[src/rtl/camera_pkg.sv]
// Shared encodings for the camera configuration sequencer: FSM states,
// ROM control words and the SCCB write request record.
package camera_pkg;

    typedef enum logic [2:0] {
        IDLE,
        FETCH,
        DECODE,
        ISSUE,
        WAIT,
        DELAY,
        DONE
    } state_t;

    localparam logic [15:0] END_WORD   = 16'hFFFF;
    localparam logic [15:0] DELAY_WORD = 16'hFFF0;

    typedef struct packed {
        logic [7:0] addr;
        logic [7:0] val;
    } sccb_req_t;

endpackage

[src/rtl/cfg_delay_timer.sv]
// Down-counter for ROM delay entries: load arms DELAY_CYC cycles, count
// advances while in DELAY, expire flags the last counted cycle.
module cfg_delay_timer #(
    parameter int DELAY_CYC = 500000
) (
    input  logic clk,
    input  logic reset,
    input  logic load,
    input  logic count,
    output logic expire
);
    localparam int CW = (DELAY_CYC < 2) ? 1 : $clog2(DELAY_CYC + 1);

    logic [CW-1:0] cnt;

    always_ff @(posedge clk) begin
        if (reset)
            cnt <= '0;
        else if (load)
            cnt <= CW'(DELAY_CYC);
        else if (count && cnt != '0)
            cnt <= cnt - 1'b1;
    end

    // A zero-length delay still spends one cycle in DELAY.
    assign expire = count && (cnt <= CW'(1));

endmodule

[src/rtl/camera_cfg_seq.sv]
// Walks a config ROM and issues SCCB register writes, delays and an end marker.
// Define CFG_RETRY_EN to reissue NACKed writes up to MAX_RETRY times.
module camera_cfg_seq
    import camera_pkg::*;
#(
    parameter int ROM_AW    = 8,
    parameter int DELAY_CYC = 500000,
    parameter int MAX_RETRY = 3
) (
    input  logic              clk,
    input  logic              reset,
    input  logic              load_rom,
    output logic              done_rom,
    output logic              cfg_err,
    output logic [ROM_AW-1:0] rom_addr,
    input  logic [15:0]       rom_data,
    input  logic              sccb_ready,
    output logic              sccb_start,
    output logic [7:0]        sccb_reg,
    output logic [7:0]        sccb_val,
    input  logic              sccb_done,
    input  logic              sccb_nack
);
    localparam logic [ROM_AW-1:0] LAST_ADDR = '1;

    state_t    state;
    sccb_req_t req;
    logic      tmr_load, tmr_count, tmr_expire;
    logic      entry_done, entry_fail;

`ifdef CFG_RETRY_EN
    localparam int RCW = (MAX_RETRY < 1) ? 1 : $clog2(MAX_RETRY + 1);
    logic [RCW-1:0] retry_cnt;
    logic           retry_now;
`endif

    assign sccb_reg  = req.addr;
    assign sccb_val  = req.val;
    assign tmr_load  = (state == DECODE) && (rom_data == DELAY_WORD);
    assign tmr_count = (state == DELAY);

    cfg_delay_timer #(.DELAY_CYC(DELAY_CYC)) u_delay (
        .clk    (clk),
        .reset  (reset),
        .load   (tmr_load),
        .count  (tmr_count),
        .expire (tmr_expire)
    );

    // entry_done: current ROM entry is finished (write settled or delay elapsed).
    always_comb begin
        entry_done = 1'b0;
        entry_fail = 1'b0;
`ifdef CFG_RETRY_EN
        retry_now  = 1'b0;
`endif
        case (state)
            WAIT: if (sccb_done) begin
`ifdef CFG_RETRY_EN
                if (sccb_nack && retry_cnt < RCW'(MAX_RETRY)) begin
                    retry_now = 1'b1;
                end else begin
                    entry_done = 1'b1;
                    entry_fail = sccb_nack;
                end
`else
                entry_done = 1'b1;
                entry_fail = sccb_nack;
`endif
            end
            DELAY:   entry_done = tmr_expire;
            default: ;
        endcase
    end

    always_ff @(posedge clk) begin
        if (reset) begin
            state      <= IDLE;
            done_rom   <= 1'b0;
            cfg_err    <= 1'b0;
            rom_addr   <= '0;
            sccb_start <= 1'b0;
            req        <= '0;
`ifdef CFG_RETRY_EN
            retry_cnt  <= '0;
`endif
        end else begin
            sccb_start <= 1'b0;
            case (state)
                IDLE, DONE: if (load_rom) begin
                    done_rom <= 1'b0;
                    cfg_err  <= 1'b0;
                    rom_addr <= '0;
                    state    <= FETCH;
                end
                FETCH: state <= DECODE;
                DECODE: begin
                    if (rom_data == END_WORD) begin
                        done_rom <= 1'b1;
                        state    <= DONE;
                    end else if (rom_data == DELAY_WORD) begin
                        state <= DELAY;
                    end else begin
                        req   <= '{addr: rom_data[15:8], val: rom_data[7:0]};
                        state <= ISSUE;
                    end
                end
                // req stays frozen until the next DECODE, covering the whole transfer.
                ISSUE: if (sccb_ready) begin
                    sccb_start <= 1'b1;
                    state      <= WAIT;
                end
                WAIT, DELAY: ;
                default: state <= IDLE;
            endcase

            if (entry_done) begin
                if (entry_fail)
                    cfg_err <= 1'b1;
                // Running off the end of the ROM without an end marker is an error.
                if (rom_addr == LAST_ADDR) begin
                    cfg_err  <= 1'b1;
                    done_rom <= 1'b1;
                    state    <= DONE;
                end else begin
                    rom_addr <= rom_addr + 1'b1;
                    state    <= FETCH;
                end
            end

`ifdef CFG_RETRY_EN
            if (retry_now) begin
                retry_cnt <= retry_cnt + 1'b1;
                state     <= ISSUE;
            end
            if (state == DECODE || entry_done)
                retry_cnt <= '0;
`endif
        end
    end

endmodule
[config.mk]
export PLATFORM = asap7
export DESIGN_NAME = camera_cfg_seq
export DESIGN_NICKNAME = d
export VERILOG_FILES = /design/src/rtl/camera_pkg.sv /design/src/rtl/cfg_delay_timer.sv /design/src/rtl/camera_cfg_seq.sv
export SDC_FILE = /design/constraint.sdc
export NUM_CORES = 1
export LEC_CHECK = 0
export BUFFER_PORTS_ARGS = -buffer_cell BUFx2_ASAP7_75t_R
export CAP_MARGIN = 20
export CORE_MARGIN = 1
export CORE_UTILIZATION = 55
export CORNER = BC
export CTS_CLUSTER_SIZE = 12
export DETAILED_ROUTE_END_ITERATION = 6
export PLACE_DENSITY_LB_ADDON = 0.2
export RECOVER_POWER = 25
export SYNTH_ARGS = -nofsm -noshare
export SYNTH_HDL_FRONTEND = slang
export SYNTH_SLANG_ARGS = --single-unit
[constraint.sdc]
# times in ps, capacitances in fF
create_clock -name clk -period 431 [get_ports clk]
set_input_delay 86.2 -clock clk [delete_from_list [all_inputs] [get_ports clk]]
set_output_delay 86.2 -clock clk [all_outputs]
set_load 5 [all_outputs]
==> impl_metrics.yaml <==
min_path:
  min_from: "sccb_ready"
  hold_class: "in2reg"
  min_delay_path_depth: 2
  min_to: "sccb_start"
setup_path:
  max_stage_delay_ps: 66
  crit_chain: "INVx1 > OR3x1 > AO21x1 > BUFx3 > NAND2x1 > OA211x2"
  cp_slowest_cell: "DFFHQNx1"
  required_ps: 464
  cp_num_buf_inv: 2
  worstRegToRegCells: 6
  r2r-end: "sccb_val[3]"
  crit_fanout: 18
  worstSetupStartpointType: "flip-flop"
  worstPathArrival_ps: 284
  setup.worst_path.class: "reg2reg"
  rrSetupSlack_ps: 180
  path_delay_family: "compound AO/OA/AOI/OAI gates"
  r2r_start: "state[0]"
  worst_setup_path_end_kind: "flip-flop"
logic_synthesis:
  syn_avg_cell_area_um2: 0.1293
  syn_nets: 324
  ys.flop_type: "DFFHQNx1"
  syn_area_um2: 39.05
  seq_area_frac_synth: 0.3659
  yosysTopAreaCell: "DFFHQNx1"
  yosys_warnings: 1
  yosys-top-cells-count: "49 x DFFHQNx1, 41 x INVx1, 23 x OA211x2, 22 x NAND2x1, 14 x AOI21x1"
  synth_cell_types: 36
  synth_seq_cells: 49
  synth.most_common_cell: "DFFHQNx1"
  synth-async-reset-ratio: 0
  synth_top_cell_area_share: 0.3659
  syn_inst: 302
  yosys-top-cells-area: "DFFHQNx1 37%, OA211x2 6.9%, NAND2x1 4.9%, INVx1 4.6%, AOI21x1 4.2%"
sta:
  post-route-min-period_ps: 251.2
  rsz0062_at_grt: "no"
  fin_crit_sh: 0.5828
  slew_viol_final: 0
  tns_ps: 0
  setup_viol: 0
  clock-skew-final_ps: 4.118
  hold_viol: 0
  clock.fmax_mhz: 3981
  tightest_slew_ps: 109.3
  slew_headroom: 0.6585
layout:
  finalNonFillerCells: 402
  final_util: 0.6422
  largest_register_ffs: 19
  diodes: 0
  nets: 363
  area_delta_synth_final_pct: 11.50
  top_register: "u_delay.cnt"
  stdcell_area_um2: 43.54
  drive_gt1_frac: 0.4064
global_routing:
  grt_max_degree: 25
  grt_pass1_vias: 2574
  grt_first_pass_wirelength_mm: 1.101
  gr-usage-all-layers: 0.07529
  overflow: 0
job:
  max-cap-violations: 0
routing:
  ant_nets: 0
  initialDrtViolationCount: 55
  route.detailed.drc: 0
  viasPerCell: 6.980
  vias: 2806
  first_pass_iters: 2
  drt-total-wl_um: 653
  avgRoutedWirePerCell_um: 1.624
floorplan:
  io_pins: 49
  design.die.area_um2: 108.7
  core.rowCount: 30
  initial_core_util: 0.5759
  core_area_um2: 67.80
  die_w_um: 10.43
  die_h_um: 10.43
place:
  numPortBuffers: 48
  place_inst: 394
  placed_area_um2: 42.54
  globalplace.congestion: 0.5418
  dp_hpwl_um: 480
clock_tree:
  clk_pin_slew_ps: 37
  cts_buffers: 5
  htree_levels: 2
  hold_buffers: 0
  tritoncts: "done"
  clk_path_buf_depth: 2
  cts_sinks: 49
  clk_latency_ps: 42
  postCtsSetupBuffers: 0
  cts_resized: 0
  root_buffer: "BUFx2"
run_status:
  status: "complete, no violations"
power_and_ir_drop:
  peakVddDrop_v: 0.003252
  power_w: 0.0005604
  cellPowerDensity_mw_per_mm2: 12870
  leakage_nw: 28.19
[final cells by class]
class / count / area (um2)
fillers: 387 / 24.26
multi-input cells: 194 / 21.07
flip-flops and latches: 49 / 14.29
repair buffers: 49 / 3.587
inverters: 42 / 1.852
well taps: 60 / 1.750
clock buffers: 7 / 0.9185
clock inverters: 1 / 0.07290
[report_power, final]
group | switching (W) | internal (W) | total, W
clock network | 0.0000585 | 0.0000538 | 0.000112
logic | 0.000116 | 0.0000888 | 0.000205
registers | 0.0000267 | 0.000216 | 0.000243
[kinds of logic (layout without fill, tap and decap cells)]
family,after synthesis,after routing,synth area share
AOI/OAI and AO/OA,77,77,0.2259
buffers and inverters,59,99,0.09447
and+or+nand+nor,106,106,0.2685
DFF,49,49,0.3659
xor gates and xnor gates,11,11,0.04518
[layout by cell type (no fill, tap or decap), types with 2 or more instances in the layout]
master,instances
AND2x2,13
AND3x1,11
AND4x1,12
AND4x2,5
AND5x1,3
AO21x1,10
AO21x2,5
AOI21x1,14
BUFx2,53
DFFHQNx1,49
INVx1,41
NAND2x1,22
NAND3x1,4
NOR2x1,7
NOR3x1,3
OA211x2,23
OA21x2,13
OA22x2,2
OAI21x1,4
OAI22x1,3
OR2x2,4
OR3x1,11
OR3x4,2
OR4x1,6
XNOR2x2,6
XOR2x2,5
[stage by stage]
stage	setup WS [ps]	hold WS [ps]
global route	168.6	47.63
finish	179.8	48.92
CTS	180.6	49.15
global placement	147.3	47.44
floorplan	200.7	45.92
detailed placement	145.7	46.97
[worst max-delay path by stage]
| stage | startpoint | endpoint | slack [ps] | cells past startpoint |
|---|---|---|---|---|
| after floorplan | rom_data[10] | sccb_reg[3] | 201 | 6 |
| after global placement | rom_data[13] | sccb_val[5] | 147 | 7 |
| after detailed placement | rom_data[3] | sccb_val[2] | 146 | 7 |
| after CTS | state[0] | sccb_val[3] | 181 | 6 |
| after global routing | state[0] | sccb_val[2] | 169 | 6 |
| final | state[0] | sccb_val[3] | 180 | 6 |
[worst reg2reg max path, stage by stage, from the launching register on]
cell	delay (ps)
DFFHQNx1	66
INVx1	22
OR3x1	32
AO21x1	47
BUFx3	39
NAND2x1	16
OA211x2	20
[layer usage]
layer	routed length, um	vias to the layer above	global-route usage
M7	0	-	0
M6	0	0	0
M3	303	145	0.1375
M5	34	0	0.03305
M1	-	1124	-
M4	51	40	0.02809
M2	264	1497	0.1715
No activity file was read; power rests on OpenSTA's default activity.
